The PDK used here is ASAP7 with modified .lib files: the timing, capacitance and power values were changed, while the .lef, .gds and wire RC files are unchanged. All results below are for the modified .lib, and differ from what the original PDK gives.

## src/rtl/m68k_bus_pkg.sv

```systemverilog
// ---------------------------------------------------------------------------
// m68k_bus_pkg
// Shared types and constants for the 68000-style bus initiator.
//   bus_state_t  : sequencer states
//   BE_*         : byte-enable encodings {upper, lower}
//   mask_rdata() : zeroes the byte lanes that were not enabled on a read
// ---------------------------------------------------------------------------
package m68k_bus_pkg;

    typedef enum logic [2:0] {
        IDLE,
        S1,
        S2,
        WAIT,
        SAMPLE,
        VSYNC,
        END,
        RECOVER
    } bus_state_t;

    localparam logic [1:0] BE_NONE  = 2'b00;
    localparam logic [1:0] BE_LOWER = 2'b01;
    localparam logic [1:0] BE_UPPER = 2'b10;
    localparam logic [1:0] BE_WORD  = 2'b11;

    function automatic logic [15:0] mask_rdata(input logic [15:0] d, input logic [1:0] be);
        logic [15:0] r;
        case (be)
            BE_WORD:  r = d;
            BE_UPPER: r = {d[15:8], 8'h00};
            BE_LOWER: r = {8'h00, d[7:0]};
            default:  r = 16'h0000;
        endcase
        return r;
    endfunction

endpackage

```

## src/rtl/m68k_eclk_gen.sv

```systemverilog
// ---------------------------------------------------------------------------
// m68k_eclk_gen
// Free-running 6800-style E clock. A counter runs 0..E_DIV-1; e_clk is high
// for the last 2*E_DIV/5 counts (6 low / 4 high for E_DIV=10).
//
// Ports:
//   i_clk     system clock
//   i_rst     synchronous reset, active high (counter=0, e_clk=0)
//   o_e_clk   E clock, registered
//   o_e_rise  high in the cycle before the edge on which e_clk rises
//   o_e_fall  high in the cycle before the edge on which e_clk falls
//             (i.e. the counter wraps to 0 on that edge)
// ---------------------------------------------------------------------------
module m68k_eclk_gen #(
    parameter int E_DIV = 10
) (
    input  logic i_clk,
    input  logic i_rst,
    output logic o_e_clk,
    output logic o_e_rise,
    output logic o_e_fall
);

    localparam int CNT_W    = $clog2(E_DIV);
    localparam int HIGH_CNT = 2 * E_DIV / 5;
    localparam int LOW_CNT  = E_DIV - HIGH_CNT;

    localparam logic [CNT_W-1:0] CNT_MAX  = CNT_W'(E_DIV - 1);
    localparam logic [CNT_W-1:0] CNT_HIGH = CNT_W'(LOW_CNT);
    localparam logic [CNT_W-1:0] CNT_PRE  = CNT_W'(LOW_CNT - 1);

    logic [CNT_W-1:0] r_cnt;
    logic [CNT_W-1:0] w_cnt_next;
    logic             r_e_clk;

    assign w_cnt_next = (r_cnt == CNT_MAX) ? '0 : r_cnt + 1'b1;

    always_ff @(posedge i_clk) begin
        if (i_rst) begin
            r_cnt   <= '0;
            r_e_clk <= 1'b0;
        end else begin
            r_cnt   <= w_cnt_next;
            // derived from the next count so e_clk lines up with the counter
            r_e_clk <= (w_cnt_next >= CNT_HIGH);
        end
    end

    assign o_e_clk  = r_e_clk;
    assign o_e_rise = (r_cnt == CNT_PRE);
    assign o_e_fall = (r_cnt == CNT_MAX);

endmodule

```

## src/rtl/m68k_bus_initiator.sv

```systemverilog
// ---------------------------------------------------------------------------
// m68k_bus_initiator
// Bus-master sequencer producing 68000-style asynchronous bus cycles from a
// valid/ready request port. Cycles end on DTACK, or on VPA with a 6800-style
// E-synchronous cycle (VMA).
//
// Optional feature (macro M68K_BUS_TIMEOUT_EN): bus-error timeout while
// waiting for DTACK/VPA. Without it WAIT holds until a responder answers.
//
// Ports:
//   clk, rst              clock, synchronous active-high reset
//   req_valid/req_ready   request handshake (ready only in IDLE)
//   req_we/addr/be/wdata  request fields; be==2'b00 returns an error
//   rsp_valid             one-cycle completion pulse
//   rsp_rdata             read data, held until next rsp_valid
//   rsp_err               bus error, qualifies rsp_valid
//   bus_a, bus_d_out, bus_d_oe, bus_d_in   address/data bus
//   as_n, uds_n, lds_n, rw                 bus strobes (active low), rw=1 read
//   dtack_n, vpa_n        asynchronous responder inputs
//   e_clk, vma_n          E clock and valid memory address
// ---------------------------------------------------------------------------
module m68k_bus_initiator
    import m68k_bus_pkg::*;
#(
    parameter int ADDR_W         = 23,
    parameter int E_DIV          = 10,
    parameter int TIMEOUT_CYCLES = 64
) (
    input  logic              clk,
    input  logic              rst,
    input  logic              req_valid,
    output logic              req_ready,
    input  logic              req_we,
    input  logic [ADDR_W-1:0] req_addr,
    input  logic [1:0]        req_be,
    input  logic [15:0]       req_wdata,
    output logic              rsp_valid,
    output logic [15:0]       rsp_rdata,
    output logic              rsp_err,
    output logic [ADDR_W-1:0] bus_a,
    output logic [15:0]       bus_d_out,
    output logic              bus_d_oe,
    input  logic [15:0]       bus_d_in,
    output logic              as_n,
    output logic              uds_n,
    output logic              lds_n,
    output logic              rw,
    input  logic              dtack_n,
    input  logic              vpa_n,
    output logic              e_clk,
    output logic              vma_n
);

    bus_state_t        r_state;
    logic              r_we;
    logic [1:0]        r_be;
    logic              r_wr_strobe;   // second S2 cycle of a write
    logic              r_vma_active;  // VSYNC: VMA asserted, waiting for E fall
    logic              r_e_high_seen; // E has risen since VMA asserted
    logic              r_dtack_meta, r_dtack_sync;
    logic              r_vpa_meta, r_vpa_sync;
    logic              r_req_ready;
    logic              r_rsp_valid;
    logic              r_rsp_err;
    logic [15:0]       r_rsp_rdata;
    logic [ADDR_W-1:0] r_bus_a;
    logic [15:0]       r_bus_d_out;
    logic              r_bus_d_oe;
    logic              r_as_n, r_uds_n, r_lds_n, r_rw, r_vma_n;

    logic w_dtack, w_vpa;
    logic w_e_clk, w_e_rise, w_e_fall;

`ifdef M68K_BUS_TIMEOUT_EN
    localparam int              TO_W    = $clog2(TIMEOUT_CYCLES + 1);
    localparam logic [TO_W-1:0] TO_LOAD = TO_W'(TIMEOUT_CYCLES);
    localparam logic [TO_W-1:0] TO_LAST = TO_W'(1);
    logic [TO_W-1:0] r_to_cnt;
    logic            r_timeout;
`endif

    assign w_dtack = ~r_dtack_sync;
    assign w_vpa   = ~r_vpa_sync;

    m68k_eclk_gen #(
        .E_DIV (E_DIV)
    ) u_eclk (
        .i_clk    (clk),
        .i_rst    (rst),
        .o_e_clk  (w_e_clk),
        .o_e_rise (w_e_rise),
        .o_e_fall (w_e_fall)
    );

    always_ff @(posedge clk) begin
        if (rst) begin
            r_state       <= IDLE;
            r_we          <= 1'b0;
            r_be          <= 2'b00;
            r_wr_strobe   <= 1'b0;
            r_vma_active  <= 1'b0;
            r_e_high_seen <= 1'b0;
            r_dtack_meta  <= 1'b1;
            r_dtack_sync  <= 1'b1;
            r_vpa_meta    <= 1'b1;
            r_vpa_sync    <= 1'b1;
            r_req_ready   <= 1'b0;
            r_rsp_valid   <= 1'b0;
            r_rsp_err     <= 1'b0;
            r_rsp_rdata   <= 16'h0000;
            r_bus_a       <= '0;
            r_bus_d_out   <= 16'h0000;
            r_bus_d_oe    <= 1'b0;
            r_as_n        <= 1'b1;
            r_uds_n       <= 1'b1;
            r_lds_n       <= 1'b1;
            r_rw          <= 1'b1;
            r_vma_n       <= 1'b1;
`ifdef M68K_BUS_TIMEOUT_EN
            r_to_cnt      <= '0;
            r_timeout     <= 1'b0;
`endif
        end else begin
            r_dtack_meta <= dtack_n;
            r_dtack_sync <= r_dtack_meta;
            r_vpa_meta   <= vpa_n;
            r_vpa_sync   <= r_vpa_meta;
            r_rsp_valid  <= 1'b0;
            r_rsp_err    <= 1'b0;

            case (r_state)
                IDLE: begin
                    if (r_req_ready && req_valid) begin
                        r_req_ready <= 1'b0;
                        r_we        <= req_we;
                        r_be        <= req_be;
`ifdef M68K_BUS_TIMEOUT_EN
                        r_timeout   <= 1'b0;
`endif
                        if (req_be == BE_NONE) begin
                            // rejected without touching the bus
                            r_rsp_valid <= 1'b1;
                            r_rsp_err   <= 1'b1;
                            r_state     <= RECOVER;
                        end else begin
                            r_bus_a <= req_addr;
                            r_rw    <= ~req_we;
                            if (req_we) begin
                                r_bus_d_out <= req_wdata;
                            end
                            r_state <= S1;
                        end
                    end else begin
                        r_req_ready <= 1'b1;
                    end
                end

                S1: begin
                    r_as_n      <= 1'b0;
                    r_wr_strobe <= 1'b0;
                    if (!r_we) begin
                        r_uds_n <= ~r_be[1];
                        r_lds_n <= ~r_be[0];
                    end
                    r_state <= S2;
                end

                S2: begin
                    if (r_we && !r_wr_strobe) begin
                        // data is on the bus one cycle before the strobes fall
                        r_bus_d_oe  <= 1'b1;
                        r_wr_strobe <= 1'b1;
                    end else begin
                        if (r_we) begin
                            r_uds_n <= ~r_be[1];
                            r_lds_n <= ~r_be[0];
                        end
`ifdef M68K_BUS_TIMEOUT_EN
                        r_to_cnt <= TO_LOAD;
`endif
                        r_state <= WAIT;
                    end
                end

                WAIT: begin
                    if (w_dtack) begin
                        r_state <= SAMPLE;
                    end else if (w_vpa) begin
                        r_vma_active  <= 1'b0;
                        r_e_high_seen <= 1'b0;
                        r_state       <= VSYNC;
                    end
`ifdef M68K_BUS_TIMEOUT_EN
                    else if (r_to_cnt == TO_LAST) begin
                        r_timeout   <= 1'b1;
                        r_rsp_rdata <= 16'h0000;
                        r_state     <= END;
                    end else begin
                        r_to_cnt <= r_to_cnt - 1'b1;
                    end
`endif
                end

                SAMPLE: begin
                    if (!r_we) begin
                        r_rsp_rdata <= mask_rdata(bus_d_in, r_be);
                    end
                    r_state <= END;
                end

                VSYNC: begin
                    if (!r_vma_active) begin
                        // VMA falls on the edge where the E counter wraps to 0
                        if (w_e_fall) begin
                            r_vma_n      <= 1'b0;
                            r_vma_active <= 1'b1;
                        end
                    end else begin
                        if (w_e_rise) begin
                            r_e_high_seen <= 1'b1;
                        end
                        if (w_e_fall && r_e_high_seen) begin
                            if (!r_we) begin
                                r_rsp_rdata <= mask_rdata(bus_d_in, r_be);
                            end
                            r_vma_n <= 1'b1;
                            r_state <= END;
                        end
                    end
                end

                END: begin
                    r_as_n      <= 1'b1;
                    r_uds_n     <= 1'b1;
                    r_lds_n     <= 1'b1;
                    r_vma_n     <= 1'b1;
                    r_rw        <= 1'b1;
                    r_bus_d_oe  <= 1'b0;
                    r_rsp_valid <= 1'b1;
`ifdef M68K_BUS_TIMEOUT_EN
                    r_rsp_err   <= r_timeout;
`endif
                    r_state     <= RECOVER;
                end

                RECOVER: begin
                    if (r_dtack_sync && r_vpa_sync) begin
                        r_req_ready <= 1'b1;
                        r_state     <= IDLE;
                    end
                end

                default: r_state <= IDLE;
            endcase
        end
    end

    assign req_ready = r_req_ready;
    assign rsp_valid = r_rsp_valid;
    assign rsp_rdata = r_rsp_rdata;
    assign rsp_err   = r_rsp_err;
    assign bus_a     = r_bus_a;
    assign bus_d_out = r_bus_d_out;
    assign bus_d_oe  = r_bus_d_oe;
    assign as_n      = r_as_n;
    assign uds_n     = r_uds_n;
    assign lds_n     = r_lds_n;
    assign rw        = r_rw;
    assign vma_n     = r_vma_n;
    assign e_clk     = w_e_clk;

endmodule

```

## config.mk

```make
export PLATFORM = asap7
export DESIGN_NAME = m68k_bus_initiator
export DESIGN_NICKNAME = d
export VERILOG_FILES = /design/src/rtl/m68k_bus_pkg.sv /design/src/rtl/m68k_eclk_gen.sv /design/src/rtl/m68k_bus_initiator.sv
export SDC_FILE = /design/constraint.sdc
export NUM_CORES = 1
export LEC_CHECK = 0
export ABC_AREA = 1
export BUFFER_PORTS_ARGS = -buffer_cell BUFx2_ASAP7_75t_R
export CORE_MARGIN = 1
export CORE_UTILIZATION = 30
export CORNER = WC
export CTS_CLUSTER_DIAMETER = 40
export DETAILED_ROUTE_END_ITERATION = 7
export PLACE_DENSITY_LB_ADDON = 0.05
export SLEW_MARGIN = 25
export SYNTH_ARGS = -nofsm -noshare
export SYNTH_HDL_FRONTEND = slang
export SYNTH_SLANG_ARGS = --single-unit
export WC_NLDM_LIB_FILES = /design/modified/asap7sc7p5t_AO_RVT_SS_nldm_211120.lib /design/modified/asap7sc7p5t_INVBUF_RVT_SS_nldm_220122.lib /design/modified/asap7sc7p5t_OA_RVT_SS_nldm_211120.lib /design/modified/asap7sc7p5t_SIMPLE_RVT_SS_nldm_211120.lib /design/modified/asap7sc7p5t_SEQ_RVT_SS_nldm_220123.lib
```

## constraint.sdc

```tcl
# times in ps, capacitances in fF
create_clock -name clk -period 180 [get_ports clk]
set_input_delay 36 -clock clk [delete_from_list [all_inputs] [get_ports clk]]
set_output_delay 36 -clock clk [all_outputs]
set_load 1 [all_outputs]
```

## asap7_excerpts/config.mk

```make
# From asap7/config.mk (excerpt)
# A value set with ?= is a default, which the design's own settings replace.
export DONT_USE_CELLS          = *x1p*_ASAP7* *xp*_ASAP7*
export DONT_USE_CELLS          += SDF* ICG*
export IO_PLACER_H             ?= M4
export IO_PLACER_V             ?= M5
export PLACE_DENSITY ?= 0.60
export MIN_ROUTING_LAYER       ?= M2
export MIN_CLK_ROUTING_LAYER   ?= M4
export MAX_ROUTING_LAYER       ?= M7
```

## asap7_excerpts/tech.lef

```lef
# From asap7/lef/asap7_tech_1x_201209.lef (excerpt)
LAYER M1
  TYPE ROUTING ;
  DIRECTION VERTICAL ;
  PITCH 0.036 ;
  WIDTH 0.018 ;
END M1
LAYER M2
  TYPE ROUTING ;
  DIRECTION HORIZONTAL ;
  WIDTH 0.018 ;
  PITCH 0.045 0.036 ;
END M2
LAYER M3
  TYPE ROUTING ;
  DIRECTION VERTICAL ;
  PITCH 0.036 ;
  WIDTH 0.018 ;
END M3
LAYER M4
  TYPE ROUTING ;
  DIRECTION HORIZONTAL ;
  PITCH 0.048 ;
  WIDTH 0.024 ;
END M4
LAYER M5
  TYPE ROUTING ;
  DIRECTION VERTICAL ;
  PITCH 0.048 ;
  WIDTH 0.024 ;
END M5
LAYER M6
  TYPE ROUTING ;
  DIRECTION HORIZONTAL ;
  PITCH 0.064 ;
  WIDTH 0.032 ;
END M6
LAYER M7
  TYPE ROUTING ;
  DIRECTION VERTICAL ;
  PITCH 0.064 ;
  WIDTH 0.032 ;
  TYPE ROUTING ;
  DIRECTION VERTICAL ;
END M7
# From asap7/lef/asap7sc7p5t_28_R_1x_220121a.lef (excerpt)
SITE asap7sc7p5t
  CLASS CORE ;
  SIZE 0.054 BY 0.270 ;
END asap7sc7p5t
```

## asap7_excerpts/setRC.tcl

```tcl
# From asap7/setRC.tcl (excerpt)
# Resistance in kohm and capacitance in fF, per um of wire. Final timing uses extracted values instead.
set_layer_rc -layer M2 -resistance 4.62311E-02 -capacitance 1.84542E-01
set_layer_rc -layer M3 -resistance 3.63251E-02 -capacitance 1.53955E-01
set_layer_rc -layer M4 -resistance 2.03083E-02 -capacitance 1.89434E-01
set_layer_rc -layer M5 -resistance 1.93005E-02 -capacitance 1.71593E-01
set_layer_rc -layer M6 -resistance 1.18619E-02 -capacitance 1.76146E-01
set_layer_rc -layer M7 -resistance 1.25311E-02 -capacitance 1.47030E-01
set_wire_rc -signal -resistance 3.23151E-02 -capacitance 1.73323E-01
set_wire_rc -clock -resistance 5.13971E-02 -capacitance 1.44549E-01
```

## asap7_excerpts/modified/cells.lib

```liberty
/* Modified .lib (not the original ASAP7 values) */
/* An excerpt, not the whole library; the values are the modified ones that the flow read. Cells:
   for some kinds of gate, the type with the most instances after synthesis. Some cells of the worst
   setup path after layout are included. Delay tables are given for some arcs of that path, cut to
   the rows and columns near its slews and loads. The other tables are samples, cut to their first
   index points. All files have the units and conditions of the first. Other cells, attributes and
   tables are omitted. */
/* /design/modified/asap7sc7p5t_AO_RVT_SS_nldm_211120.lib (modified) */
library (asap7sc7p5t_AO_RVT_SS_nldm_211120) {
  delay_model : table_lookup;
  capacitive_load_unit (1,ff);
  leakage_power_unit : "1pW";
  time_unit : "1ps";
  voltage_unit : "1V";
  nom_voltage : 0.63;
  lu_table_template (delay_template_7x7_x1) {
    variable_1 : input_net_transition;
    variable_2 : total_output_net_capacitance;
  }
  power_lut_template (power_template_7x7_x1) {
    variable_1 : input_transition_time;
    variable_2 : total_output_net_capacitance;
  }
  cell (AOI21x1_ASAP7_75t_R) {
    area : 0.11664;
    leakage_power () {
      value : 1573.63;
    }
    pin (Y) {
      direction : output;
      function : "(!A1 * !B) + (!A2 * !B)";
      max_capacitance : 23.04;
      timing () {
        related_pin : "A2";
        timing_sense : negative_unate;
        timing_type : combinational;
        cell_rise (delay_template_7x7_x1) {
          index_1 ("20, 40, 80");
          index_2 ("0.36, 0.72");
          values ( \
            "10.1829, 11.6697", \
            "12.376, 14.1621", \
            "15.3029, 17.5351" \
          );
        }
      }
      internal_power () {
        related_pin : "B";
        when : "(!A1 * !A2)";
        rise_power (power_template_7x7_x1) {
          index_1 ("5, 10");
          index_2 ("0.36, 0.72");
          values ( \
            "0.258841, 0.262011", \
            "0.25438, 0.256061" \
          );
        }
      }
    }
    pin (A1) {
      direction : input;
      capacitance : 0.998566;
      rise_capacitance : 0.990186;
      fall_capacitance : 0.998566;
    }
    pin (A2) {
      direction : input;
      capacitance : 0.858791;
      rise_capacitance : 0.858791;
      fall_capacitance : 0.85661;
    }
    pin (B) {
      direction : input;
      capacitance : 1.03436;
      rise_capacitance : 1.03436;
      fall_capacitance : 1.03231;
    }
  }
}
/* /design/modified/asap7sc7p5t_INVBUF_RVT_SS_nldm_220122.lib (modified) */
library (asap7sc7p5t_INVBUF_RVT_SS_nldm_211120) {
  lu_table_template (delay_template_7x7_x1) {
    variable_1 : input_net_transition;
    variable_2 : total_output_net_capacitance;
  }
  cell (BUFx2_ASAP7_75t_R) {
    area : 0.0729;
    leakage_power () {
      value : 1772.75;
    }
    pin (Y) {
      direction : output;
      function : "A";
      max_capacitance : 92.16;
    }
    pin (A) {
      direction : input;
      capacitance : 0.46598;
      rise_capacitance : 0.46598;
      fall_capacitance : 0.465865;
    }
  }
  cell (BUFx4f_ASAP7_75t_R) {
    area : 0.11664;
    pin (Y) {
      direction : output;
      function : "A";
      max_capacitance : 184.32;
      timing () {
        related_pin : "A";
        timing_sense : positive_unate;
        timing_type : combinational;
        cell_fall (delay_template_7x7_x1) {
          index_1 ("5, 10");
          index_2 ("5.76, 11.52, 23.04");
          values ( \
            "15.6527, 19.6387, 27.0012", \
            "16.5166, 20.5017, 27.8658" \
          );
        }
      }
    }
    pin (A) {
      direction : input;
      capacitance : 0.872723;
      rise_capacitance : 0.872723;
      fall_capacitance : 0.871992;
    }
  }
  cell (INVx1_ASAP7_75t_R) {
    area : 0.04374;
    leakage_power () {
      value : 869.804;
    }
    pin (Y) {
      direction : output;
      function : "!A";
      max_capacitance : 46.08;
    }
    pin (A) {
      direction : input;
      capacitance : 0.567191;
      rise_capacitance : 0.567191;
      fall_capacitance : 0.56655;
    }
  }
  cell (INVx2_ASAP7_75t_R) {
    area : 0.05832;
    pin (Y) {
      direction : output;
      function : "!A";
      max_capacitance : 92.16;
      timing () {
        related_pin : "A";
        timing_sense : negative_unate;
        timing_type : combinational;
        cell_fall (delay_template_7x7_x1) {
          index_1 ("10, 20");
          index_2 ("1.44, 2.88, 5.76");
          values ( \
            "6.43513, 8.84048, 13.6274", \
            "8.61492, 11.4212, 16.1916" \
          );
        }
      }
    }
    pin (A) {
      direction : input;
      capacitance : 1.08717;
      rise_capacitance : 1.08717;
      fall_capacitance : 1.0855;
    }
  }
}
/* /design/modified/asap7sc7p5t_OA_RVT_SS_nldm_211120.lib (modified) */
library (asap7sc7p5t_OA_RVT_SS_nldm_211120) {
  lu_table_template (delay_template_7x7_x1) {
    variable_1 : input_net_transition;
    variable_2 : total_output_net_capacitance;
  }
  power_lut_template (power_template_7x7_x1) {
    variable_1 : input_transition_time;
    variable_2 : total_output_net_capacitance;
  }
  cell (OAI21x1_ASAP7_75t_R) {
    area : 0.11664;
    leakage_power () {
      value : 1832.84;
    }
    pin (Y) {
      direction : output;
      function : "(!A1 * !A2) + (!B)";
      max_capacitance : 46.08;
      timing () {
        related_pin : "A1";
        timing_sense : negative_unate;
        timing_type : combinational;
        cell_rise (delay_template_7x7_x1) {
          index_1 ("5, 10, 20");
          index_2 ("0.72, 1.44");
          values ( \
            "9.21838, 12.0709", \
            "10.079, 12.9179", \
            "11.9245, 14.7706" \
          );
        }
      }
      internal_power () {
        related_pin : "B";
        when : "(!A1 * A2)";
        rise_power (power_template_7x7_x1) {
          index_1 ("5, 10");
          index_2 ("0.72, 1.44, 2.88");
          values ( \
            "0.21606, 0.218763, 0.221135", \
            "0.212219, 0.214917, 0.218742" \
          );
        }
      }
    }
    pin (A1) {
      direction : input;
      capacitance : 0.853439;
      rise_capacitance : 0.853439;
      fall_capacitance : 0.845338;
    }
    pin (A2) {
      direction : input;
      capacitance : 0.725725;
      rise_capacitance : 0.725725;
      fall_capacitance : 0.724174;
    }
    pin (B) {
      direction : input;
      capacitance : 0.969075;
      rise_capacitance : 0.968311;
      fall_capacitance : 0.969075;
    }
  }
}
/* /design/modified/asap7sc7p5t_SIMPLE_RVT_SS_nldm_211120.lib (modified) */
library (asap7sc7p5t_SIMPLE_RVT_SS_nldm_211120) {
  lu_table_template (delay_template_7x7_x1) {
    variable_1 : input_net_transition;
    variable_2 : total_output_net_capacitance;
  }
  cell (AND2x4_ASAP7_75t_R) {
    area : 0.1458;
    pin (Y) {
      direction : output;
      function : "(A * B)";
      max_capacitance : 184.32;
      timing () {
        related_pin : "B";
        timing_sense : positive_unate;
        timing_type : combinational;
        cell_rise (delay_template_7x7_x1) {
          index_1 ("10, 20");
          index_2 ("2.88, 5.76");
          values ( \
            "17.3063, 20.7356", \
            "19.3417, 22.76" \
          );
        }
      }
    }
    pin (A) {
      direction : input;
      capacitance : 0.924229;
      rise_capacitance : 0.924229;
      fall_capacitance : 0.905268;
    }
    pin (B) {
      direction : input;
      capacitance : 0.887427;
      rise_capacitance : 0.886904;
      fall_capacitance : 0.887427;
    }
  }
  cell (AND3x1_ASAP7_75t_R) {
    area : 0.08748;
    leakage_power () {
      value : 1357.02;
    }
    pin (Y) {
      direction : output;
      function : "(A * B * C)";
      max_capacitance : 46.08;
    }
    pin (A) {
      direction : input;
      capacitance : 0.532208;
      rise_capacitance : 0.530635;
      fall_capacitance : 0.532208;
    }
    pin (B) {
      direction : input;
      capacitance : 0.495799;
      rise_capacitance : 0.495799;
      fall_capacitance : 0.486924;
    }
    pin (C) {
      direction : input;
      capacitance : 0.495033;
      rise_capacitance : 0.495033;
      fall_capacitance : 0.484443;
    }
  }
  cell (NAND2x1_ASAP7_75t_R) {
    area : 0.08748;
    leakage_power () {
      value : 1244.28;
    }
    pin (Y) {
      direction : output;
      function : "(!A) + (!B)";
      max_capacitance : 46.08;
    }
    pin (A) {
      direction : input;
      capacitance : 0.702923;
      rise_capacitance : 0.702923;
      fall_capacitance : 0.678239;
    }
    pin (B) {
      direction : input;
      capacitance : 0.702577;
      rise_capacitance : 0.702508;
      fall_capacitance : 0.702577;
    }
  }
  cell (NAND2x2_ASAP7_75t_R) {
    area : 0.1458;
    pin (Y) {
      direction : output;
      function : "(!A) + (!B)";
      max_capacitance : 92.16;
      timing () {
        related_pin : "B";
        timing_sense : negative_unate;
        timing_type : combinational;
        cell_fall (delay_template_7x7_x1) {
          index_1 ("10, 20");
          index_2 ("1.44, 2.88, 5.76");
          values ( \
            "7.75739, 10.0949, 14.6389", \
            "9.83094, 12.4241, 16.97" \
          );
        }
      }
    }
    pin (A) {
      direction : input;
      capacitance : 1.36133;
      rise_capacitance : 1.36133;
      fall_capacitance : 1.31505;
    }
    pin (B) {
      direction : input;
      capacitance : 1.45232;
      rise_capacitance : 1.45232;
      fall_capacitance : 1.45057;
    }
  }
  cell (NOR2x1_ASAP7_75t_R) {
    area : 0.08748;
    leakage_power () {
      value : 1027.92;
    }
    pin (Y) {
      direction : output;
      function : "(!A * !B)";
      max_capacitance : 46.08;
    }
    pin (A) {
      direction : input;
      capacitance : 0.629937;
      rise_capacitance : 0.611772;
      fall_capacitance : 0.629937;
    }
    pin (B) {
      direction : input;
      capacitance : 0.640288;
      rise_capacitance : 0.640288;
      fall_capacitance : 0.639134;
    }
  }
  cell (NOR2x2_ASAP7_75t_R) {
    area : 0.1458;
    pin (Y) {
      direction : output;
      function : "(!A * !B)";
      max_capacitance : 92.16;
      timing () {
        related_pin : "B";
        timing_sense : negative_unate;
        timing_type : combinational;
        cell_rise (delay_template_7x7_x1) {
          index_1 ("5, 10, 20");
          index_2 ("1.44, 2.88");
          values ( \
            "7.28408, 10.092", \
            "8.12642, 10.965", \
            "9.84008, 12.6734" \
          );
        }
      }
    }
    pin (A) {
      direction : input;
      capacitance : 1.21279;
      rise_capacitance : 1.17822;
      fall_capacitance : 1.21279;
    }
    pin (B) {
      direction : input;
      capacitance : 1.29124;
      rise_capacitance : 1.29124;
      fall_capacitance : 1.28955;
    }
  }
  cell (OR4x1_ASAP7_75t_R) {
    area : 0.10206;
    leakage_power () {
      value : 898.667;
    }
    pin (Y) {
      direction : output;
      function : "(A) + (B) + (C) + (D)";
      max_capacitance : 46.08;
      timing () {
        related_pin : "A";
        timing_sense : positive_unate;
        timing_type : combinational;
        cell_rise (delay_template_7x7_x1) {
          index_1 ("5, 10");
          index_2 ("0.72, 1.44");
          values ( \
            "12.1799, 15.2631", \
            "13.3639, 16.4477" \
          );
        }
      }
    }
    pin (A) {
      direction : input;
      capacitance : 0.45427;
      rise_capacitance : 0.45427;
      fall_capacitance : 0.451959;
    }
    pin (B) {
      direction : input;
      capacitance : 0.418102;
      rise_capacitance : 0.412854;
      fall_capacitance : 0.418102;
    }
    pin (C) {
      direction : input;
      capacitance : 0.414799;
      rise_capacitance : 0.408317;
      fall_capacitance : 0.414799;
    }
    pin (D) {
      direction : input;
      capacitance : 0.430456;
      rise_capacitance : 0.422539;
      fall_capacitance : 0.430456;
    }
  }
  cell (XOR2x2_ASAP7_75t_R) {
    area : 0.16038;
    leakage_power () {
      value : 4278.99;
    }
    pin (Y) {
      direction : output;
      function : "(A * !B) + (!A * B)";
      max_capacitance : 92.16;
      timing () {
        related_pin : "A";
        timing_sense : positive_unate;
        timing_type : combinational;
        when : "!B";
        cell_rise (delay_template_7x7_x1) {
          index_1 ("5, 10");
          index_2 ("1.44, 2.88");
          values ( \
            "20.7338, 24.5661", \
            "21.6481, 25.4722" \
          );
        }
      }
    }
    pin (A) {
      direction : input;
      capacitance : 0.737112;
      rise_capacitance : 0.681651;
      fall_capacitance : 0.737112;
    }
    pin (B) {
      direction : input;
      capacitance : 0.784006;
      rise_capacitance : 0.784006;
      fall_capacitance : 0.777042;
    }
  }
}
/* /design/modified/asap7sc7p5t_SEQ_RVT_SS_nldm_220123.lib (modified) */
library (asap7sc7p5t_SEQ_RVT_SS_nldm_220123) {
  lu_table_template (delay_template_7x7) {
    variable_1 : input_net_transition;
    variable_2 : total_output_net_capacitance;
  }
  power_lut_template (passive_power_template_7x1) {
    variable_1 : input_transition_time;
  }
  cell (DFFHQNx1_ASAP7_75t_R) {
    area : 0.2916;
    leakage_power () {
      value : 4407.54;
    }
    pin (QN) {
      direction : output;
      function : "IQN";
      max_capacitance : 46.08;
      timing () {
        related_pin : "CLK";
        timing_sense : non_unate;
        timing_type : rising_edge;
        cell_fall (delay_template_7x7) {
          index_1 ("10, 20, 40");
          index_2 ("1.44, 2.88");
          values ( \
            "59.2951, 69.1133", \
            "62.0092, 71.8203", \
            "67.1299, 76.9432" \
          );
        }
      }
    }
    pin (CLK) {
      direction : input;
      capacitance : 0.401974;
      rise_capacitance : 0.40191;
      fall_capacitance : 0.401974;
      internal_power () {
        when : "(!D * !QN)";
        fall_power (passive_power_template_7x1) {
          index_1 ("5, 10, 20");
          values ( \
            "0.550588, 0.548023, 0.543024" \
          );
        }
      }
    }
    pin (D) {
      direction : input;
      capacitance : 0.472253;
      rise_capacitance : 0.472253;
      fall_capacitance : 0.466791;
    }
    ff (IQN,IQNN) {
      clocked_on : "CLK";
      next_state : "!D";
    }
  }
}
```

Results with the modified .lib:
Word-level counts from Yosys, hierarchy flattened
Index checks and enable logic that the tools add are counted.
{"block": "word_totals", "out_inout_bits": 65, "register_bits": 82, "in_bits": 63, "elab_cells": 136}
{"block": "classes", "muxes": 48, "eq_ne": 27, "add_sub_neg": 1, "bitwise": 5, "n_reduce_logical": 30, "magnitude_cmp": 1}
{"operator": "16-bit two-way mux", "n": 3}
{"operator": "16-bit one-hot mux with 3 select lines", "n": 1}
{"operator": "16-bit one-hot mux with 2 select lines", "n": 1}
{"operator": "3-bit two-way mux", "n": 8}
{"operator": "3-bit one-hot mux with 8 select lines", "n": 1}
{"operator": "1-bit two-way mux", "n": 22}
{"operator": "2-bit inequality test, second input constant", "n": 11}
{"operator": "1-bit one-hot mux with 2 select lines", "n": 9}
{"operator": "2-bit nonzero test", "n": 8}
{"operator": "3-bit AND reduction", "n": 5}
{"operator": "3-bit == test, second input constant", "n": 4}
{"operator": "3-bit inequality test, second input constant", "n": 3}
{"operator": "2-bit AND reduction", "n": 4}
{"operator": "4-bit AND reduction", "n": 2}
{"operator": "3-bit by 2-bit == test with 1-bit output, second input constant", "n": 2}
{"operator": "1-bit one-hot mux with 3 select lines", "n": 2}
{"operator": "6-bit AND reduction", "n": 1}
{"operator": "1-bit inverter", "n": 5}
{"operator": "5-bit AND reduction", "n": 1}
{"operator": "4-bit by 1-bit adder with 4-bit output, second input constant", "n": 1}
{"operator": "2-bit == test, second input constant", "n": 2}
{"operator": "4-bit by 3-bit == test with 1-bit output, second input constant", "n": 1}
{"operator": "4-bit == test, second input constant", "n": 1}
{"operator": "4-bit by 3-bit greater-or-equal comparator with 1-bit output, second input constant", "n": 1}
{"operator": "other kinds (10)", "n": 13}

Longest topological paths before layout
{"block": "logic_depth", "depth_word": 6, "mapped_depth": 10, "mapped_depth_nobuf": 9}

By module
A second synthesis with hierarchy kept.
{"block": "unflattened", "cells_unflattened": 449, "area_unflattened_um2": 58.291}
{"mod": "m68k_bus_initiator", "cells_each": 418, "area_per_inst_um2": 54.121, "instances": 1, "seq_area_each_um2": 22.453}
{"mod": "m68k_eclk_gen", "cells_each": 31, "area_per_inst_um2": 4.170, "instances": 1, "seq_area_each_um2": 1.458}

Worst setup path after synthesis
Ideal clock, no wire load.
{"block": "synth_path", "kind": "flip-flop to flip-flop", "from": "register r_state[2]", "to": "register r_bus_d_out[5] (netlist: bus_d_out[5])", "n_path_buf": 2, "t_required_ps": 160.0, "setup_slack_ps": -29.6, "period_less_slack_ps": 209.6, "path_stages_with_launch": 10, "t_arrival_ps": 189.6, "setup_time_ps": 20.0, "path_cell_list": "DFFHQNx1 -> BUFx4f -> NAND3x2 -> NOR2x2 -> NAND2x2 -> INVx2 -> NAND2x2 -> BUFx6f -> OAI21x1 -> NOR2x2"}
{"block": "synth_via", "elab_chain_cells": 2}
{"element": "start: declaration", "line": "m68k_bus_initiator.sv:54", "rtl": "bus_state_t r_state;"}
{"element": "start signal: assignment", "line": "m68k_bus_initiator.sv:97", "rtl": "r_state <= IDLE;"}
{"element": "start signal: assignment", "line": "m68k_bus_initiator.sv:144", "rtl": "r_state <= RECOVER;"}
{"element": "start signal: assignment", "line": "m68k_bus_initiator.sv:151", "rtl": "r_state <= S1;"}
{"element": "3-bit zero test", "line": "m68k_bus_initiator.sv:131", "rtl": "case (r_state)"}
{"element": "4-bit AND reduction (no source line)"}
{"element": "end signal: assignment", "line": "m68k_bus_initiator.sv:149", "rtl": "r_bus_d_out <= req_wdata;"}
{"element": "end: declaration", "line": "m68k_bus_initiator.sv:67", "rtl": "logic [15:0] r_bus_d_out;"}
No other way between the ends.
A chain may end at the register's enable or synchronous reset.

Worst setup path in the final report
{"block": "layout_path", "from": "register r_req_ready (netlist: req_ready)", "to": "register r_bus_a[6] (netlist: bus_a[6])"}
{"block": "layout_via", "elab_chain_cells": 2}
{"element": "start: declaration", "line": "m68k_bus_initiator.sv:62", "rtl": "logic r_req_ready;"}
{"element": "start signal: assignment", "line": "m68k_bus_initiator.sv:107", "rtl": "r_req_ready <= 1'b0;"}
{"element": "start signal: assignment", "line": "m68k_bus_initiator.sv:134", "rtl": "r_req_ready <= 1'b0;"}
{"element": "start signal: assignment", "line": "m68k_bus_initiator.sv:154", "rtl": "r_req_ready <= 1'b1;"}
{"element": "1-bit logical AND", "line": "m68k_bus_initiator.sv:133", "rtl": "if (r_req_ready && req_valid) begin"}
{"element": "3-bit AND reduction (no source line)"}
{"element": "end signal: assignment", "line": "m68k_bus_initiator.sv:146", "rtl": "r_bus_a <= req_addr;"}
{"element": "end: declaration", "line": "m68k_bus_initiator.sv:66", "rtl": "logic [ADDR_W-1:0] r_bus_a;"}
No other way between the ends.

The excerpt's cells in the synthesized netlist
{"lib_cell": "INVx1", "n": 89, "total_area_um2": 3.893}
{"lib_cell": "DFFHQNx1", "n": 82, "total_area_um2": 23.911}
{"lib_cell": "OAI21x1", "n": 65, "total_area_um2": 7.582}
{"lib_cell": "AOI21x1", "n": 45, "total_area_um2": 5.249}
{"lib_cell": "NOR2x1", "n": 36, "total_area_um2": 3.149}
{"lib_cell": "NAND2x1", "n": 35, "total_area_um2": 3.062}
{"lib_cell": "BUFx2", "n": 16, "total_area_um2": 1.166}
{"lib_cell": "NOR2x2", "n": 12, "total_area_um2": 1.750}
{"lib_cell": "AND3x1", "n": 6, "total_area_um2": 0.525}
{"lib_cell": "NAND2x2", "n": 3, "total_area_um2": 0.437}
{"lib_cell": "INVx2", "n": 3, "total_area_um2": 0.175}
{"lib_cell": "XOR2x2", "n": 2, "total_area_um2": 0.321}
{"lib_cell": "OR4x1", "n": 2, "total_area_um2": 0.204}
{"lib_cell": "BUFx4f", "n": 1, "total_area_um2": 0.117}
{"lib_cell": "other types (13)", "n": 63, "total_area_um2": 7.130}
{"lib_cell": "all cells", "n": 460, "total_area_um2": 58.670}

Slew, load and delay along the final worst setup path
With extracted wires. A load is pins plus wire; the timer also models wire resistance, so a delay can differ from the table's value at that load.
{"block": "layout_launch", "kind": "flip-flop to flip-flop", "launch_clk_at_ps": 44.2}
{"lib_cell": "DFFHQNx1", "arc": "CLK->QN", "edges": "rise->fall", "wire_delay_in_ps": 0.0, "in_slew_ps": 19.0, "fanout": 1, "output_load_fF": 1.67, "arc_delay_ps": 63.2, "out_arrival_ps": 107.4}
{"lib_cell": "INVx3", "arc": "A->Y", "edges": "fall->rise", "wire_delay_in_ps": 0.1, "in_slew_ps": 32.1, "fanout": 2, "output_load_fF": 2.01, "arc_delay_ps": 11.5, "out_arrival_ps": 119.0}
{"lib_cell": "AND2x4", "arc": "B->Y", "edges": "rise->rise", "wire_delay_in_ps": 0.1, "in_slew_ps": 13.1, "fanout": 2, "output_load_fF": 2.50, "arc_delay_ps": 17.4, "out_arrival_ps": 136.6}
{"lib_cell": "INVx2", "arc": "A->Y", "edges": "rise->fall", "wire_delay_in_ps": 0.2, "in_slew_ps": 10.2, "fanout": 1, "output_load_fF": 1.32, "arc_delay_ps": 6.2, "out_arrival_ps": 143.0}
{"lib_cell": "NOR2x2", "arc": "B->Y", "edges": "fall->rise", "wire_delay_in_ps": 0.1, "in_slew_ps": 6.2, "fanout": 2, "output_load_fF": 2.12, "arc_delay_ps": 8.7, "out_arrival_ps": 151.8}
{"lib_cell": "NAND2x2", "arc": "B->Y", "edges": "rise->fall", "wire_delay_in_ps": 0.2, "in_slew_ps": 13.3, "fanout": 4, "output_load_fF": 3.39, "arc_delay_ps": 11.5, "out_arrival_ps": 163.5}
{"lib_cell": "BUFx3", "arc": "A->Y", "edges": "fall->fall", "wire_delay_in_ps": 0.4, "in_slew_ps": 15.9, "fanout": 1, "output_load_fF": 1.12, "arc_delay_ps": 14.2, "out_arrival_ps": 178.0}
{"lib_cell": "BUFx6f", "arc": "A->Y", "edges": "fall->fall", "wire_delay_in_ps": 0.1, "in_slew_ps": 5.8, "fanout": 3, "output_load_fF": 5.40, "arc_delay_ps": 13.3, "out_arrival_ps": 191.5}
{"lib_cell": "BUFx4f", "arc": "A->Y", "edges": "fall->fall", "wire_delay_in_ps": 0.7, "in_slew_ps": 9.0, "fanout": 13, "output_load_fF": 13.59, "arc_delay_ps": 20.9, "out_arrival_ps": 213.1}
{"lib_cell": "AOI21x1", "arc": "A2->Y", "edges": "fall->rise", "wire_delay_in_ps": 0.9, "in_slew_ps": 22.6, "fanout": 1, "output_load_fF": 0.58, "arc_delay_ps": 11.4, "out_arrival_ps": 225.3}
{"block": "layout_capture", "t_arrival_ps": 225.4, "t_required_ps": 211.1, "setup_slack_ps": -14.3}

Results with the modified .lib:
==> results_dict.tcl <==
set metrics [dict create \
    outcome "complete, but fails checks" \
    violations "negative setup slack" \
    postRouteAntennaNets 0 \
    crit_chain "INVx3, AND2x4, INVx2, NOR2x2, NAND2x2, BUFx3, BUFx6f, BUFx4f, AOI21x1" \
    wirelength_m2_um 560 \
    min_period_over_period_pct 107.9 \
    crit_arrival_ps 225 \
    grt_use_total_pct 6.181 \
    htree_levels 3 \
    holdCritPathClass "in -> reg" \
    num_rows 51 \
    setup_ws_ps -14.29 \
    gp_congestion 0.5489 \
    regToRegSetupSlack_ps -14 \
    cts_buffer_depth 2 \
    power.density_nw_per_um2 20890 \
    grt_start_max_net_pins 18 \
    dr.pass1.iters 3 \
    ir_drop_mv 6.208 \
    min_path_cells 3 \
    drtIter0Drc 39 \
    final_cells 785 \
    syn_inst 460 \
    worstSetupPathType "reg -> reg" \
    crit_slowest_cell "DFFHQNx1" \
    clock_latency_ps 45 \
    fin_nets 741 \
    max-cap-violations 0 \
    port_buffers 127 \
    wl_m3_um 583 \
    fmax_mhz 5147 \
    synth_warnings 1 \
    drive_gt1_share_pct 48.76 \
    rsz0062_at_grt "yes" \
    grt_pass1_vias 4400 \
    path_max_fanout 13 \
    clock-sinks 82 \
    die_area_um2 255.5 \
    numCtsBuffers 9 \
    avgViaCountPerCell 5.682 \
    rr_endpoint "bus_a[6]$_SDFFE_PP0P_" \
    worst_slew_pin_slew_ps 111.4 \
    overflow 0 \
    ys_ff_latch 82 \
    initial_core_util_pct 30.58 \
    final_cell_mix "BUFx2 (153), INVx1 (82), DFFHQNx1 (82), OAI21x1 (65), BUFx3 (50)" \
    die_w_um 15.98 \
    cts-root-buf "BUFx4" \
    yosysTopAreaCellShare_pct 40.76 \
    hold_viol_final 0 \
    wirelength_mm 1.292 \
    placed_area_um2 74.66 \
    diodes 0 \
    drc 0 \
    finalSetupViolCount 63 \
    synth-seq-area-share_pct 40.76 \
    wire_per_inst_um 1.646 \
    path_clk_slew_ps 19 \
    post-place-cells 721 \
    fin_area_um2 84.08 \
    wl_m4_um 74 \
    r2r_cells 9 \
    crit_path_end_kind "flip-flop" \
    core_area_um2 191.8 \
    synthesis.nets 523 \
    cts_tree "done" \
    synth_top_area_cell "DFFHQNx1" \
    p_total_w 0.001757 \
    fin_setup_tns_ps -600.1 \
    synth.cell_area_um2 58.67 \
    fin_skew_ps 3.041 \
    netlist_top_cells_area "DFFHQNx1 (41%), OAI21x1 (13%), AOI21x1 (8.9%)" \
    grt_pass1_wl_mm 2.060 \
    reg2reg_from "req_ready$_SDFFE_PP0P_" \
    leakagePower_nw 1223 \
    mostFrequentLayoutCell "BUFx2" \
    fin_crit_ps 194.3 \
    critPathMaxStageDelay_ps 63 \
    start_kind "flip-flop" \
    route.vias.total 4460 \
    yosysUniqueCellTypes 27 \
    io_pins 128 \
    synthToLayoutAreaGrowth_pct 43.31 \
    top_layer "M5" \
    hold_end "bus_d_out[12]$_SDFFE_PP0P_" \
    avgSynthCellArea_um2 0.1275 \
    slew_headroom_pct 65.18 \
    min_from "req_wdata[12]" \
    die_h_um 15.98 \
    hpwl_um 960.7 \
    cp.required_ps 211 \
    drv_slew 0 \
]
## where the power goes
part           internal, W  total [W]  switching, W
Clock             0.000146   0.000290      0.000145
Combinational     0.000360   0.000707      0.000345
Sequential        0.000722   0.000760     0.0000372
Total              0.00123    0.00176      0.000527
## layer usage
layer / track usage (%) / vias up
M7: 0 / -
M6: 0 / 0
M5: 2.982 / 0
M4: 1.936 / 74
M3: 11.06 / 185
M2: 14.47 / 2332
M1: - / 1869
## repair_timing
item,in CTS,in global routing
hold buffers,13,13
pin swaps,29,32
hold endpoints to repair,13,13
setup buffers,8,13
endpoints found under the setup margin,70,67
gates resized for setup,42,31
gates cloned,4,2
## stage by stage
step           util (%)  setup WS (ps)  hold WS, ps
6_report          43.83         -14.29        2.759
5_1_grt           43.83         -21.84       0.1265
4_1_cts           41.95         -11.46       0.1629
3_5_place_dp      38.92         -19.75        47.12
3_3_place_gp      38.92         -18.59        46.95
2_1_floorplan         -         -27.95        35.05
## synth_stat cells
| library cell | count |
|---|---|
| AND2x2 | 5 |
| AND3x1 | 6 |
| AO21x1 | 6 |
| AOI211x1 | 2 |
| AOI21x1 | 45 |
| BUFx2 | 16 |
| BUFx3 | 6 |
| BUFx4f | 1 |
| BUFx6f | 1 |
| DFFHQNx1 | 82 |
| INVx1 | 89 |
| INVx2 | 3 |
| INVx3 | 2 |
| NAND2x1 | 35 |
| NAND2x2 | 3 |
| NAND3x1 | 1 |
| NAND3x2 | 1 |
| NOR2x1 | 36 |
| NOR2x2 | 12 |
| NOR3x1 | 9 |
| OA211x2 | 2 |
| OA21x2 | 25 |
| OAI21x1 | 65 |
| OAI22x1 | 1 |
| OR3x1 | 2 |
| OR4x1 | 2 |
| XOR2x2 | 2 |
## registers in the layout, summed over array words and instances, names as in the netlist
signal and count:
req_ready 1, r_be 2, u_eclk.o_e_clk 1, r_we 1, r_state 3, bus_d_out 16, bus_d_oe 1, rsp_err 1
rsp_valid 1, u_eclk.r_cnt 4, r_wr_strobe 1, rsp_rdata 16, r_vma_active 1, r_vpa_sync 1, r_e_high_seen 1, bus_a 23
r_dtack_meta 1, r_vpa_meta 1, r_dtack_sync 1, lds_n 1, rw 1, vma_n 1, as_n 1, uds_n 1
## cell type report
cell class / instances / area [µm²]
clock buffer: 13 / 1.983
timing repair buffer: 231 / 19.97
sequential: 82 / 23.91
inverter: 94 / 4.432
multi-input combinational: 260 / 30.53
fill: 1007 / 107.8
tap: 102 / 2.974
clock inverter: 3 / 0.2770
## critical path, delay by kind of cell, from the launching register on
kind	cells	cell delay (ps)
flops	1	63
buf+inv	5	66
compound gates	1	11
simple gates	3	38
## how the worst max path moves through the flow
| stage | startpoint | depth (start not counted) | slack [ps] | to |
|---|---|---|---|---|
| 2_1_floorplan | r_state[2]$_SDFFE_PP0P_ | 9 | -28 | bus_d_out[5]$_SDFFE_PP0P_ |
| 6_report | req_ready$_SDFFE_PP0P_ | 9 | -14 | bus_a[6]$_SDFFE_PP0P_ |
| 5_1_grt | r_state[1]$_SDFFE_PP0P_ | 9 | -22 | bus_d_out[12]$_SDFFE_PP0P_ |
| 4_1_cts | r_state[2]$_SDFFE_PP0P_ | 9 | -11 | bus_d_out[12]$_SDFFE_PP0P_ |
| 3_5_place_dp | r_state[2]$_SDFFE_PP0P_ | 9 | -20 | rsp_rdata[3]$_SDFFE_PP0P_ |
| 3_3_place_gp | r_state[1]$_SDFFE_PP0P_ | 9 | -19 | bus_d_out[5]$_SDFFE_PP0P_ |
## logic make-up after synthesis
group           share of synthesized area (%)
compound gates                          28.35
xor+xnor                               0.5467
buf+inv                                 10.51
flops                                   40.76
simple gates                            19.83
Power figures use the tool's default switching activity.
